--- src/rtl/settings_pkg.sv ---
// Shared modulation settings bundle and transition mode codes.
// Consumed by the segment swapper and its trigger helper.
package settings;

  localparam int IDX_W   = 15;
  localparam int REP_W   = 16;
  localparam int VALUE_W = 64;

  localparam logic [7:0] TRANSITION_MODE_SYNC_IDX  = 8'h00;
  localparam logic [7:0] TRANSITION_MODE_SYS_TIME  = 8'h01;
  localparam logic [7:0] TRANSITION_MODE_GPIO      = 8'h02;
  localparam logic [7:0] TRANSITION_MODE_EXT       = 8'h10;
  localparam logic [7:0] TRANSITION_MODE_IMMEDIATE = 8'hFF;

  localparam logic [REP_W-1:0] REP_INFINITE = 16'hFFFF;

  typedef struct packed {
    logic                        UPDATE;
    logic                        REQ_RD_SEGMENT;
    logic [7:0]                  TRANSITION_MODE;
    logic [VALUE_W-1:0]          TRANSITION_VALUE;
    logic [1:0][IDX_W-1:0]       CYCLE;
    logic [1:0][REP_W-1:0]       REP;
  } mod_settings_t;

endpackage

--- src/rtl/mod_segment_swapper_trigger.sv ---
// Trigger strobes for the segment swapper: index wrap, time match, GPIO edge.
// GPIO edge detector exists only with MOD_TRANSITION_GPIO_EN defined.
module transition_trigger
  import settings::*;
#(
  parameter int SYS_TIME_WIDTH = 56
) (
  input  logic                      clk,
  input  logic                      rst,
  input  logic [IDX_W-1:0]          idx,
  input  logic [IDX_W-1:0]          cycle_len,
  input  logic [SYS_TIME_WIDTH-1:0] sys_time,
  input  logic [SYS_TIME_WIDTH-1:0] time_value,
  input  logic [3:0]                gpio_in,
  input  logic [1:0]                gpio_sel,
  output logic                      wrap,
  output logic                      time_hit,
  output logic                      gpio_edge
);

  logic [IDX_W-1:0] prev_idx;

  always_ff @(posedge clk or posedge rst) begin
    if (rst) prev_idx <= '0;
    else     prev_idx <= idx;
  end

  assign wrap     = (prev_idx == cycle_len) && (idx == '0);
  assign time_hit = sys_time >= time_value;

`ifdef MOD_TRANSITION_GPIO_EN
  logic [3:0] gpio_q;

  always_ff @(posedge clk or posedge rst) begin
    if (rst) gpio_q <= '0;
    else     gpio_q <= gpio_in;
  end

  assign gpio_edge = gpio_in[gpio_sel] & ~gpio_q[gpio_sel];
`else
  logic unused_gpio;
  assign unused_gpio = ^{gpio_in, gpio_sel};
  assign gpio_edge   = 1'b0;
`endif

endmodule

--- src/rtl/mod_segment_swapper.sv ---
// Chooses the modulation read segment from controller settings and triggers.
// GPIO transitions are built only with MOD_TRANSITION_GPIO_EN defined.
module mod_segment_swapper
  import settings::*;
#(
  parameter int SYS_TIME_WIDTH = 56
) (
  input  logic                      CLK,
  input  logic                      RST,
  input  mod_settings_t             MOD_SETTINGS,
  input  logic [SYS_TIME_WIDTH-1:0] SYS_TIME,
  input  logic [3:0]                GPIO_IN,
  input  logic [IDX_W-1:0]          IDX,
  output logic                      SEGMENT,
  output logic                      STOP,
  output logic [REP_W-1:0]          LOOP_CNT
);

  typedef enum logic [2:0] {
    RUN, WAIT_IDX, WAIT_TIME, WAIT_GPIO, EXT_RUN
  } state_t;

  state_t state, state_n;

  logic                      req_seg;
  logic [SYS_TIME_WIDTH-1:0] time_val;
  logic [1:0]                gpio_sel;

  logic       accept, swap, swap_seg;
  logic       seg_n, stop_n;
  logic [REP_W-1:0] cnt_n;
  logic       wrap, time_hit, gpio_edge;
  logic [3:0] gpio_pins;

  logic [7:0]       mode;
  logic [REP_W-1:0] rep_cur;

  assign mode    = MOD_SETTINGS.TRANSITION_MODE;
  assign rep_cur = MOD_SETTINGS.REP[SEGMENT];

  logic unused_value;
  assign unused_value = ^MOD_SETTINGS.TRANSITION_VALUE;

`ifdef MOD_TRANSITION_GPIO_EN
  assign gpio_pins = GPIO_IN;
`else
  logic unused_pins;
  assign unused_pins = ^GPIO_IN;
  assign gpio_pins   = '0;
`endif

  transition_trigger #(
    .SYS_TIME_WIDTH(SYS_TIME_WIDTH)
  ) u_trigger (
    .clk       (CLK),
    .rst       (RST),
    .idx       (IDX),
    .cycle_len (MOD_SETTINGS.CYCLE[SEGMENT]),
    .sys_time  (SYS_TIME),
    .time_value(time_val),
    .gpio_in   (gpio_pins),
    .gpio_sel  (gpio_sel),
    .wrap      (wrap),
    .time_hit  (time_hit),
    .gpio_edge (gpio_edge)
  );

  // A fresh UPDATE always beats whatever the old request was waiting on.
  always_comb begin
    state_n  = state;
    accept   = 1'b0;
    swap     = 1'b0;
    swap_seg = req_seg;
    if (MOD_SETTINGS.UPDATE) begin
      unique case (1'b1)
        mode == TRANSITION_MODE_IMMEDIATE: begin
          accept   = 1'b1;
          swap     = 1'b1;
          swap_seg = MOD_SETTINGS.REQ_RD_SEGMENT;
          state_n  = RUN;
        end
        mode == TRANSITION_MODE_EXT: begin
          accept   = 1'b1;
          swap     = 1'b1;
          swap_seg = MOD_SETTINGS.REQ_RD_SEGMENT;
          state_n  = EXT_RUN;
        end
        mode == TRANSITION_MODE_SYNC_IDX: begin
          accept  = 1'b1;
          state_n = WAIT_IDX;
        end
        mode == TRANSITION_MODE_SYS_TIME: begin
          accept  = 1'b1;
          state_n = WAIT_TIME;
        end
`ifdef MOD_TRANSITION_GPIO_EN
        mode == TRANSITION_MODE_GPIO: begin
          accept  = 1'b1;
          state_n = WAIT_GPIO;
        end
`endif
        default: ;
      endcase
    end else begin
      unique case (state)
        WAIT_IDX: if (wrap) begin
          swap    = 1'b1;
          state_n = RUN;
        end
        WAIT_TIME: if (time_hit) begin
          swap    = 1'b1;
          state_n = RUN;
        end
        WAIT_GPIO: if (gpio_edge) begin
          swap    = 1'b1;
          state_n = RUN;
        end
        EXT_RUN: if (wrap && rep_cur == REP_INFINITE) begin
          swap     = 1'b1;
          swap_seg = ~SEGMENT;
        end
        default: ;
      endcase
    end
  end

  // A swap outranks loop counting, so a coincident wrap never leaves LOOP_CNT at 1.
  always_comb begin
    seg_n  = SEGMENT;
    cnt_n  = LOOP_CNT;
    stop_n = STOP;
    if (swap) begin
      seg_n  = swap_seg;
      cnt_n  = '0;
      stop_n = 1'b0;
    end else if (wrap && state != EXT_RUN) begin
      if (rep_cur != REP_INFINITE && LOOP_CNT == rep_cur)
        stop_n = 1'b1;
      else if (LOOP_CNT != REP_INFINITE)
        cnt_n = LOOP_CNT + 16'd1;
    end
  end

  always_ff @(posedge CLK or posedge RST) begin
    if (RST) begin
      state    <= RUN;
      SEGMENT  <= 1'b0;
      STOP     <= 1'b0;
      LOOP_CNT <= '0;
      req_seg  <= 1'b0;
      time_val <= '0;
      gpio_sel <= '0;
    end else begin
      state    <= state_n;
      SEGMENT  <= seg_n;
      STOP     <= stop_n;
      LOOP_CNT <= cnt_n;
      if (accept) begin
        req_seg  <= MOD_SETTINGS.REQ_RD_SEGMENT;
        time_val <= MOD_SETTINGS.TRANSITION_VALUE[SYS_TIME_WIDTH-1:0];
        gpio_sel <= MOD_SETTINGS.TRANSITION_VALUE[1:0];
      end
    end
  end

endmodule

--- config.mk ---
export PLATFORM = asap7
export DESIGN_NAME = mod_segment_swapper
export DESIGN_NICKNAME = d
export VERILOG_FILES = /design/src/rtl/settings_pkg.sv /design/src/rtl/mod_segment_swapper_trigger.sv /design/src/rtl/mod_segment_swapper.sv
export SDC_FILE = /design/constraint.sdc
export NUM_CORES = 1
export LEC_CHECK = 0
export BUFFER_PORTS_ARGS = -buffer_cell BUFx2_ASAP7_75t_R
export CORE_MARGIN = 1
export CORE_UTILIZATION = 53
export CORNER = BC
export DETAILED_ROUTE_END_ITERATION = 12
export PLACE_DENSITY = 0.82
export SKIP_LAST_GASP = 1
export SYNTH_ARGS = -nofsm -noshare
export SYNTH_HDL_FRONTEND = slang
export SYNTH_HIERARCHICAL = 1
export SYNTH_MINIMUM_KEEP_SIZE = 0
export SYNTH_SLANG_ARGS = --single-unit
--- constraint.sdc ---
# times in ps, capacitances in fF
create_clock -name CLK -period 415 [get_ports CLK]
set_clock_uncertainty 15 [all_clocks]
set_input_delay 20.75 -clock CLK [delete_from_list [all_inputs] [get_ports CLK]]
set_output_delay 20.75 -clock CLK [all_outputs]
set_load 10 [all_outputs]
==> results of run 1 <==
-- sequential cells by signal (all words and copies together) (netlist names) --
| signal | cells |
|---|---|
| req_seg | 1 |
| state | 3 |
| STOP | 1 |
| LOOP_CNT | 16 |
| SEGMENT | 1 |
| time_val | 56 |
| u_trigger/prev_idx | 15 |
-- cell families (layout without fill, tap and decap cells) --
group	count (synthesis)	count (layout)	synth area share (%)
xor gates and xnor gates	67	67	11.4
other	4	94	0.184
DFF	93	93	37.1
AOI/OAI and AO/OA	189	189	21.2
adders and majority gates	15	15	2.07
and+or+nand+nor	197	197	19.3
buffers and inverters	172	646	8.77
-- final cells by class --
class | count | area [um^2] | share of cell area [%]
sequential | 93 | 35.3 | 25.7
multi-input combinational | 468 | 51.3 | 37.4
clock inverter | 3 | 0.248 | 0.181
tap | 98 | 2.86 | 2.09
clock buffer | 13 | 1.31 | 0.958
inverter | 148 | 6.55 | 4.78
tie | 94 | 4.11 | 3.00
timing repair buffer | 482 | 35.3 | 25.8
-- worst paths after layout --
path	startpoint	end	slack, ps	cells after the start
min in group asynchronous	RST	u_trigger/prev_idx[3]	11	6
hold reg to reg	STOP	STOP	36	2
max in group asynchronous	RST	time_val[43]	232	6
setup reg to reg	SEGMENT	LOOP_CNT[4]	12	12
setup / recovery	SEGMENT	LOOP_CNT[4]	12	12
hold / removal	IDX[13]	u_trigger/prev_idx[13]	3	5
-- Yosys cell counts, types with 6 or more instances --
cell,instances
XNOR2x1,8
BUFx2,20
AOI21x1,7
XOR2x2,17
OA21x2,71
AND3x1,14
XNOR2x2,42
MAJx2,15
OAI21x1,6
NAND2x1,69
INVx1,146
AND4x1,22
AO21x1,53
OA211x2,24
NOR2x1,7
AND2x2,51
OR3x1,9
AO22x1,13
AND5x1,8
OR4x1,6
DFFASRHQNx1,93
-- cells in the final DEF (no fill, tap or decap), drive strengths merged --
cell,netlist,routed
AOI22,4,4
OA22,1,1
OR4,6,6
XNOR2,50,50
AO22,13,13
NAND2,69,69
OA211,24,24
AND3,14,14
OA21,71,71
AO221,5,5
AO33,2,2
AO211,1,1
MAJ,15,15
OR2,4,4
OAI21,6,6
XOR2,17,17
AND2,51,51
AO21,53,53
AOI21,7,7
BUF,24,495
AO32,2,2
AND4,22,22
NOR2,8,8
DFFASRHQN,93,93
OR3,9,9
TIEHI,2,93
NOR3,1,1
OR5,4,4
AND5,9,9
TIELO,2,1
INV,148,151
-- critical path: cells and delay by family, from the launching register on --
kind | cells | cell delay [ps]
AOI/OAI and AO/OA | 6 | 151
and+or+nand+nor | 4 | 102
DFF | 1 | 64
buffers and inverters | 1 | 33
xor gates and xnor gates | 1 | 25
-- per-stage QoR --
step                      cell area [um^2]  cells  setup slack [ps]  utilization, %  power [mW]
after floorplan                       99.0    827              8.44               -       0.638
after global placement                 117   1129              22.7            66.2       0.703
after detailed placement               117   1129              19.1            66.2       0.706
after CTS                              135   1376              17.3            76.7       0.960
after global routing                   137   1399              2.87            77.6        1.01
final                                  137   1399              12.3            77.6       0.986
-- power groups by stage --
stage	clock network, mW	registers (mW)	logic [mW]
2_1_floorplan	0	0.361	0.277
5_1_grt	0.203	0.358	0.449
6_report	0.196	0.356	0.435
4_1_cts	0.192	0.354	0.414
3_3_place_gp	0	0.362	0.341
3_5_place_dp	0	0.363	0.344
-- routing by layer --
| layer | up-vias | part of all wire [%] |
|---|---|---|
| M1 | 3435 | - |
| M2 | 4814 | 30 |
| M3 | 835 | 51 |
| M4 | 171 | 13 |
| M5 | 2 | 7.0 |
| M6 | 0 | 0 |
| M7 | - | 0 |
==> summary.txt, run 1 <==
die area -> 237 um^2
Setup Buffers After CTS -> 0
required time of the critical path -> 444 ps
wire per inst -> 1.96 um
IO Count -> 231
critical setup path kind -> flip-flop to flip-flop
M2 WL -> 808 um
period utilization -> 97.0%
FF+latch count, synth -> 93
CTS max path bufs -> 2
GP Congestion -> 0.569
Seq/Total Area, Yosys -> 37.1%
CP max-delay cell -> DFFASRHQNx1
Distinct cells, synth -> 38
GR Util M3 -> 26.2%
TritonCTS clock tree -> built
net switching power -> 0.321 mW
largest cells by area after synthesis -> DFFASRHQNx1 (37%), OA21x2 (7.6%), XNOR2x2 (7.1%)
Initial DRC Count -> 176
Post-synth top flop -> DFFASRHQNx1
CTS buffer count -> 9
DR WL M4 -> 350 um
Lkg Pwr -> 81.6 nW
M2 Usage GRT -> 25.8%
ANT cells -> 0
PD cells -> 7200 nW/um^2
share of power burned in registers -> 36.1%
die width -> 15.4 um
core area -> 176 um^2
combinational power share -> 44.1%
area share of the largest cell type after synthesis -> 37.1%
total negative slack -> 0 ps
share of layout cells above drive strength 1 -> 56.3%
final setup violation count -> 0
via count -> 9,257
first-pass GRT wire length -> 3990 um
Hold Crit Class -> input port to flip-flop
Overall Global Routing Usage -> 12.7%
clock sinks -> 93
Hold Slack -> 2.60 ps
total global routing overflow -> 0
H-tree depth -> 3
Clk pin slew, worst setup/hold paths -> 22 ps
max_slew headroom -> 22.4%
die height -> 15.4 um
maxcap violations -> 0
Max stage delay on crit path -> 64 ps
hold_buf cts -> 231
Area growth syn-to-layout -> 44.1%
dominant cell type by area after synthesis -> DFFASRHQNx1
drt via density -> 6.62
row count -> 49
Clock power frac -> 19.8%
top achievable clock speed -> 2480 MHz
Post-DRT Antenna Nets -> 0
Tightest Pin Transition -> 248 ps
fill count -> 771
Critical Path End Type -> flip-flop
DR pass1 iterations -> 6
Initial Utilization -> 53.9%
worst-path cell chain -> INVx2 -> AO21x1 -> XOR2x2 -> AND4x1 -> AND5x1 -> AND5x2 -> AND2x2 -> AO21x1 -> AO21x1 -> AOI21x1 -> AO22x1 -> OA211x2
Final Hold Vio Count -> 0
pin count of the biggest net entering global routing -> 90
Nets -> 1,509
Port Buffer Count -> 218
Skew-Pair Late Insertion Delay -> 50 ps
fin. max-slew vios -> 0
Data arrival, critical path -> 432 ps
CP Max Fanout -> 18
drt drc -> 0
CP Launch Type -> flip-flop
grt M4 use -> 4.19%
asr flop ratio synth -> 100%
synthesized cell area -> 95.1 um^2
Crit path top cell by count -> AO21x1
fin crit period -> 403 ps
global route hottest layer -> M3
CTS Root Cell -> BUFx4
P_int -> 0.665 mW
status -> complete, no violations
routed length on M3 -> 1390 um
Peak VDD IR -> 2670 uV
YS warnings -> 33
post-CTS resize count -> 0
RSZ-0062 raised after global routing -> no
Sw Ratio -> 32.6%
vias in the first global route -> 8,635
Syn Area/Cell -> 0.129 um^2
Syn Inst Count -> 737
dpl hpwl -> 1620 um
Detailed Route WL -> 2740 um
(Power assumes the default switching activity.)
==> run 2: changes to the inputs <==
CELL_PAD_IN_SITES_DETAIL_PLACEMENT = 1   (was default)
CELL_PAD_IN_SITES_GLOBAL_PLACEMENT = 2   (was default)
CORE_UTILIZATION = 33   (was 53)
PLACE_DENSITY = default   (was 0.82)
PLACE_DENSITY_LB_ADDON = 0.1   (was default)
==> summary.txt, run 2 (same netlist as run 1, synthesis figures left out) <==
die height -> 19.0 um (+23%)
Crit path top cell by count -> AO21x1
Clk pin slew, worst setup/hold paths -> 22 ps (about the same)
Lkg Pwr -> 83.4 nW (+2.2%)
DR pass1 iterations -> 4 (-2)
RSZ-0062 raised after global routing -> no
die area -> 360 um^2 (+52%)
final setup violation count -> 0 (unchanged)
wire per inst -> 1.92 um (-2.1%)
critical setup path kind -> flip-flop to flip-flop
Biggest register -> time_val
FF/Latch Area -> 35.3 um^2 (unchanged)
vias in the first global route -> 8,590 (-0.52%)
Data arrival, critical path -> 419 ps (-13 ps)
drt via density -> 6.07 (-8.3%)
CP Max Fanout -> 25 (+7)
Initial DRC Count -> 155 (-12%)
Final Hold Vio Count -> 0 (unchanged)
Top Registers -> time_val (56), LOOP_CNT (16), u_trigger/prev_idx (15)
Hold Crit Class -> input port to flip-flop
core area -> 283 um^2 (+60%)
Hold EP -> time_val[51]
r2r worst-path depth -> 14 (+2)
Hold Path Stages -> 5 (unchanged)
Critical Path End Type -> flip-flop
total global routing overflow -> 0 (unchanged)
Detailed Route WL -> 2810 um (+2.5%)
H-tree depth -> 3 (unchanged)
Peak VDD IR -> 2050 uV (-23%)
fin crit period -> 385 ps (-17.7 ps)
via count -> 8,882 (-4.1%)
IO Count -> 231 (unchanged)
max reg flops -> 56 (unchanged)
worst-path cell chain -> INVx2 -> BUFx3 -> AO21x1 -> XOR2x2 -> AND5x1 -> AND5x2 -> AND2x2 -> AO21x1 -> AO21x1 -> AOI21x1 -> AO22x1 -> BUFx3 -> AO32x1 -> AO21x1
row count -> 62 (+27%)
commonest cells after routing, fill and taps aside -> BUFx2 (511), INVx1 (145), DFFASRHQNx1 (93), TIEHIx1 (93), OA21x2 (71)
Finished Layout Cells -> 1,464 (+4.6%)
PD cells -> 7040 nW/um^2 (-2.3%)
CP max-delay cell -> DFFASRHQNx1
top achievable clock speed -> 2600 MHz (+4.6%)
CTS Root Cell -> BUFx4
hold_sp -> MOD_SETTINGS[113]
dpl hpwl -> 1910 um (+18%)
CTS max path bufs -> 2 (unchanged)
period utilization -> 92.8% (-4.3 points)
total negative slack -> 0 ps (unchanged)
clock sinks -> 93 (unchanged)
CP Launch Type -> flip-flop
most common cell after layout, fill and taps aside -> BUFx2
required time of the critical path -> 449 ps (+5 ps)
Max stage delay on crit path -> 56 ps (-8 ps)
share of layout cells above drive strength 1 -> 57.5% (+1.3 points)
Overall Global Routing Usage -> 8.94% (-3.8 points)
r2r startpoint -> SEGMENT
GP Congestion -> 0.559 (-1.8%)
drt drc -> 0 (unchanged)
Tightest Pin Transition -> 163 ps (-85.1 ps)
Area growth syn-to-layout -> 48.0%
max_slew headroom -> 48.9% (+27 points)
final instance area -> 141 um^2 (+2.7%)
fill count -> 2,181 (+180%)
Initial Utilization -> 33.6% (-20 points)
Pwr Total -> 0.990 mW (+0.34%)
reg2reg end -> SEGMENT
Port Buffer Count -> 218 (unchanged)
DP Cell Count -> 1,154 (+2.2%)
fin. max-slew vios -> 0 (unchanged)
Post-DRT Antenna Nets -> 0 (unchanged)
TritonCTS clock tree -> built
Multi-input gate area -> 51.3 um^2 (unchanged)
die width -> 19.0 um (+23%)
status -> complete, no violations
Hold Slack -> 3.43 ps (+0.834 ps)
first-pass GRT wire length -> 4150 um (+3.9%)
Worst R2R Setup Slack -> 30 ps (+18 ps)
maxcap violations -> 0 (unchanged)
Skew-Pair Late Insertion Delay -> 52 ps (about the same)
Nets -> 1,548 (+2.6%)
ANT cells -> 0 (unchanged)
pin count of the biggest net entering global routing -> 85 (-5.6%)
CTS buffer count -> 9 (unchanged)
area post-placement -> 118 um^2 (+0.62%)
-- run 2: cell count changes in the layout (fill, tap and decap cells not counted) --
cell,delta
INVx3,+1
BUFx2,+36
INVx5,+1
BUFx6f,+1
-- run 2: worst max path at each step --
stage,start,endpoint,cells after the start
3_5_place_dp,SEGMENT,SEGMENT,14
4_1_cts,SEGMENT,SEGMENT,14
2_1_floorplan,SEGMENT,LOOP_CNT[4],16
5_1_grt,SEGMENT,SEGMENT,14
6_report,SEGMENT,SEGMENT,14
3_3_place_gp,SEGMENT,SEGMENT,14
-- run 2: routing by layer --
metal	global-route usage (%)	routed length (um)
M4	2.90	212
M2	19.2	1070
M5	4.85	200
M3	17.1	1320
M6	0	0
M7	0	0
-- run 2: timing repair --
action,4_1_cts,5_1_grt
resized for setup,0,0
setup endpoints to repair,0,1
setup buffers,0,2
hold endpoints to repair,128,41
hold buffers,236,56
-- run 2: critical path, delay by kind of cell, from the launching register on --
family	cells	cell delay (ps)
AO/OA/AOI/OAI	7	123
XOR/XNOR	1	25
buffers and inverters	3	78
flip-flops	1	56
AND/OR/NAND/NOR	3	80
-- run 2: power breakdown --
| part | switching [mW] | internal, mW |
|---|---|---|
| Clock | 0.127 | 0.0736 |
| Combinational | 0.167 | 0.269 |
| Sequential | 0.0275 | 0.326 |
-- run 2: layout make-up --
cell class              count  share of cell area (%)
clock buffers              11                   0.829
clock inverters             5                   0.301
inverters                 148                    4.65
multi-input cells         468                    36.5
flip-flops and latches     93                    25.1
well taps                 124                    2.57
tie cells                  94                    2.92
repair buffers            521                    27.2
-- run 2: stage by stage --
stage                     util [%]  worst slack [ps]
after global routing          49.7              14.1
after CTS                     48.2              16.3
after detailed placement      41.6              17.6
final                         49.7              30.0
after global placement        41.6              18.3
after floorplan                  -              8.44
==> run 3: changes to the inputs <==
BUFFER_PORTS_ARGS = -buffer_cell BUFx3_ASAP7_75t_R   (was -buffer_cell BUFx2_ASAP7_75t_R)
CTS_CLUSTER_SIZE = 40   (was default)
PLACE_DENSITY = 0.82   (was default)
PLACE_DENSITY_LB_ADDON = default   (was 0.1)
==> summary.txt, run 3 (same netlist as run 1, synthesis figures left out) <==
IO Count -> 231 (unchanged)
fill count -> 2,142 (-1.8%)
CP Max Fanout -> 19 (-24%)
Detailed Route WL -> 2800 um (-0.18%)
Hold Path Stages -> 5 (unchanged)
Area growth syn-to-layout -> 49.6%
required time of the critical path -> 444 ps (-6 ps)
Biggest register -> time_val
Critical Path End Type -> flip-flop
fin. max-slew vios -> 0 (unchanged)
Overall Global Routing Usage -> 9.07% (+0.13 points)
drt via density -> 6.04 (-0.43%)
DR WL M4 -> 223 um (+5.2%)
H-tree depth -> 3 (unchanged)
max reg flops -> 56 (unchanged)
Initial DRC Count -> 126 (-19%)
Final Hold Vio Count -> 0 (unchanged)
CTS Root Cell -> BUFx4
Data arrival, critical path -> 410 ps (-9 ps)
die area -> 360 um^2 (unchanged)
RSZ-0062 raised after global routing -> no
die height -> 19.0 um (unchanged)
drt drc -> 0 (unchanged)
CP Launch Type -> flip-flop
wire per inst -> 1.95 um (+1.7%)
total global routing overflow -> 0 (unchanged)
reg2reg end -> LOOP_CNT[7]
Peak VDD IR -> 2060 uV (+0.17%)
DR pass1 iterations -> 3 (-1)
status -> complete, no violations
Port Buffer Count -> 218 (unchanged)
ANT cells -> 0 (unchanged)
die width -> 19.0 um (unchanged)
top achievable clock speed -> 2620 MHz (+0.87%)
CTS buffer count -> 9 (unchanged)
core area -> 283 um^2 (unchanged)
r2r worst-path depth -> 14 (unchanged)
first-pass GRT wire length -> 4240 um (+2.3%)
commonest cells after routing, fill and taps aside -> BUFx2 (267), BUFx3 (226), INVx1 (145)
Hold Crit Class -> input port to flip-flop
Initial Utilization -> 33.6% (unchanged)
Post-DRT Antenna Nets -> 0 (unchanged)
CTS max path bufs -> 2 (unchanged)
Hold EP -> time_val[22]
Lkg Pwr -> 87.8 nW (+5.3%)
TritonCTS clock tree -> built
Clk pin slew, worst setup/hold paths -> 25 ps (+3 ps)
Skew-Pair Late Insertion Delay -> 51 ps (about the same)
dpl hpwl -> 1920 um (+0.48%)
Worst R2R Setup Slack -> 33 ps (+3 ps)
pin count of the biggest net entering global routing -> 65 (-24%)
clock sinks -> 93 (unchanged)
Nets -> 1,521 (-1.7%)
Tightest Pin Transition -> 226 ps (+63.0 ps)
critical setup path kind -> flip-flop to flip-flop
maxcap violations -> 0 (unchanged)
fin crit period -> 382 ps (-3.34 ps)
period utilization -> 92.0% (-0.80 points)
total negative slack -> 0 ps (unchanged)
share of layout cells above drive strength 1 -> 56.7% (-0.87 points)
via count -> 8,681 (-2.3%)
vias in the first global route -> 8,702 (+1.3%)
max_slew headroom -> 29.3% (-20 points)
Pwr Total -> 1.03 mW (+3.7%)
routed length on M3 -> 1410 um (+6.8%)
M2 WL -> 1020 um (-5.0%)
hold_sp -> MOD_SETTINGS[84]
GP Congestion -> 0.548 (-2.0%)
PD cells -> 7220 nW/um^2 (+2.6%)
r2r startpoint -> SEGMENT
final setup violation count -> 0 (unchanged)
most common cell after layout, fill and taps aside -> BUFx2
row count -> 62 (unchanged)
Top Registers -> time_val (56), LOOP_CNT (16), u_trigger/prev_idx (15)
## run 3: changes by cell type in the layout (fill, tap and decap cells not counted), sizes merged
cell,change
INV,-2
BUF,-25
## run 3: how the worst max path moves through the flow
stage / from / endpoint / slack, ps
final: SEGMENT / LOOP_CNT[7] / 33
after global routing: SEGMENT / SEGMENT / 21
after CTS: SEGMENT / SEGMENT / 34
after detailed placement: SEGMENT / SEGMENT / 36
after global placement: SEGMENT / SEGMENT / 38
after floorplan: SEGMENT / LOOP_CNT[4] / 8
## run 3: layout make-up
cell class | instances | area (um^2) | area share [%]
tap | 124 | 3.62 | 2.54
multi-input combinational | 468 | 51.3 | 36.1
timing repair buffer | 494 | 39.5 | 27.7
inverter | 148 | 6.55 | 4.60
sequential | 93 | 35.3 | 24.8
tie | 94 | 4.11 | 2.89
clock inverter | 3 | 0.292 | 0.205
clock buffer | 13 | 1.63 | 1.15
## run 3: timing repair
| item | 4_1_cts | 5_1_grt |
|---|---|---|
| hold buffers | 237 | 29 |
| gates resized for setup | 0 | 0 |
| setup buffers | 0 | 0 |
| hold endpoints to repair | 91 | 17 |
## run 3: where the power goes
part	total, mW	internal, mW	leakage [nW]	switching [mW]
combinational	0.446	0.278	75.0	0.167
clock	0.227	0.104	1.57	0.123
sequential	0.354	0.327	11.2	0.0270
total	1.03	0.709	87.8	0.317
## run 3: per-stage QoR
stage,setup slack (ps),hold slack [ps],instance area (um^2),instances,utilization (%)
2_1_floorplan,8.44,-4.22,99.0,827,-
3_3_place_gp,37.6,6.61,121,1155,42.7
3_5_place_dp,36.5,6.64,121,1155,42.7
4_1_cts,33.9,-24.8,140,1408,49.5
5_1_grt,20.9,-0.0793,142,1437,50.3
6_report,33.3,2.21,142,1437,50.3
## run 3: worst max-delay path, stage by stage, from the launching register on
cell and delay (ps):
DFFASRHQNx1 52, BUFx3 26, AND2x2 20, AO21x1 17, XOR2x2 25, AND4x1 22
AND5x1 28, AND5x2 35, AND2x2 17, AO21x1 11, AO21x1 15, AOI21x1 9
AO22x1 20, BUFx3 21, OA211x2 35
## run 3: metal layers
metal,up-vias,global-route usage (%),part of all wire (%)
M7,-,0,0
M6,0,0,0
M3,419,18.7,50
M5,0,3.51,5.3
M4,131,3.06,8.0
M2,4674,19.0,36
M1,3457,-,-
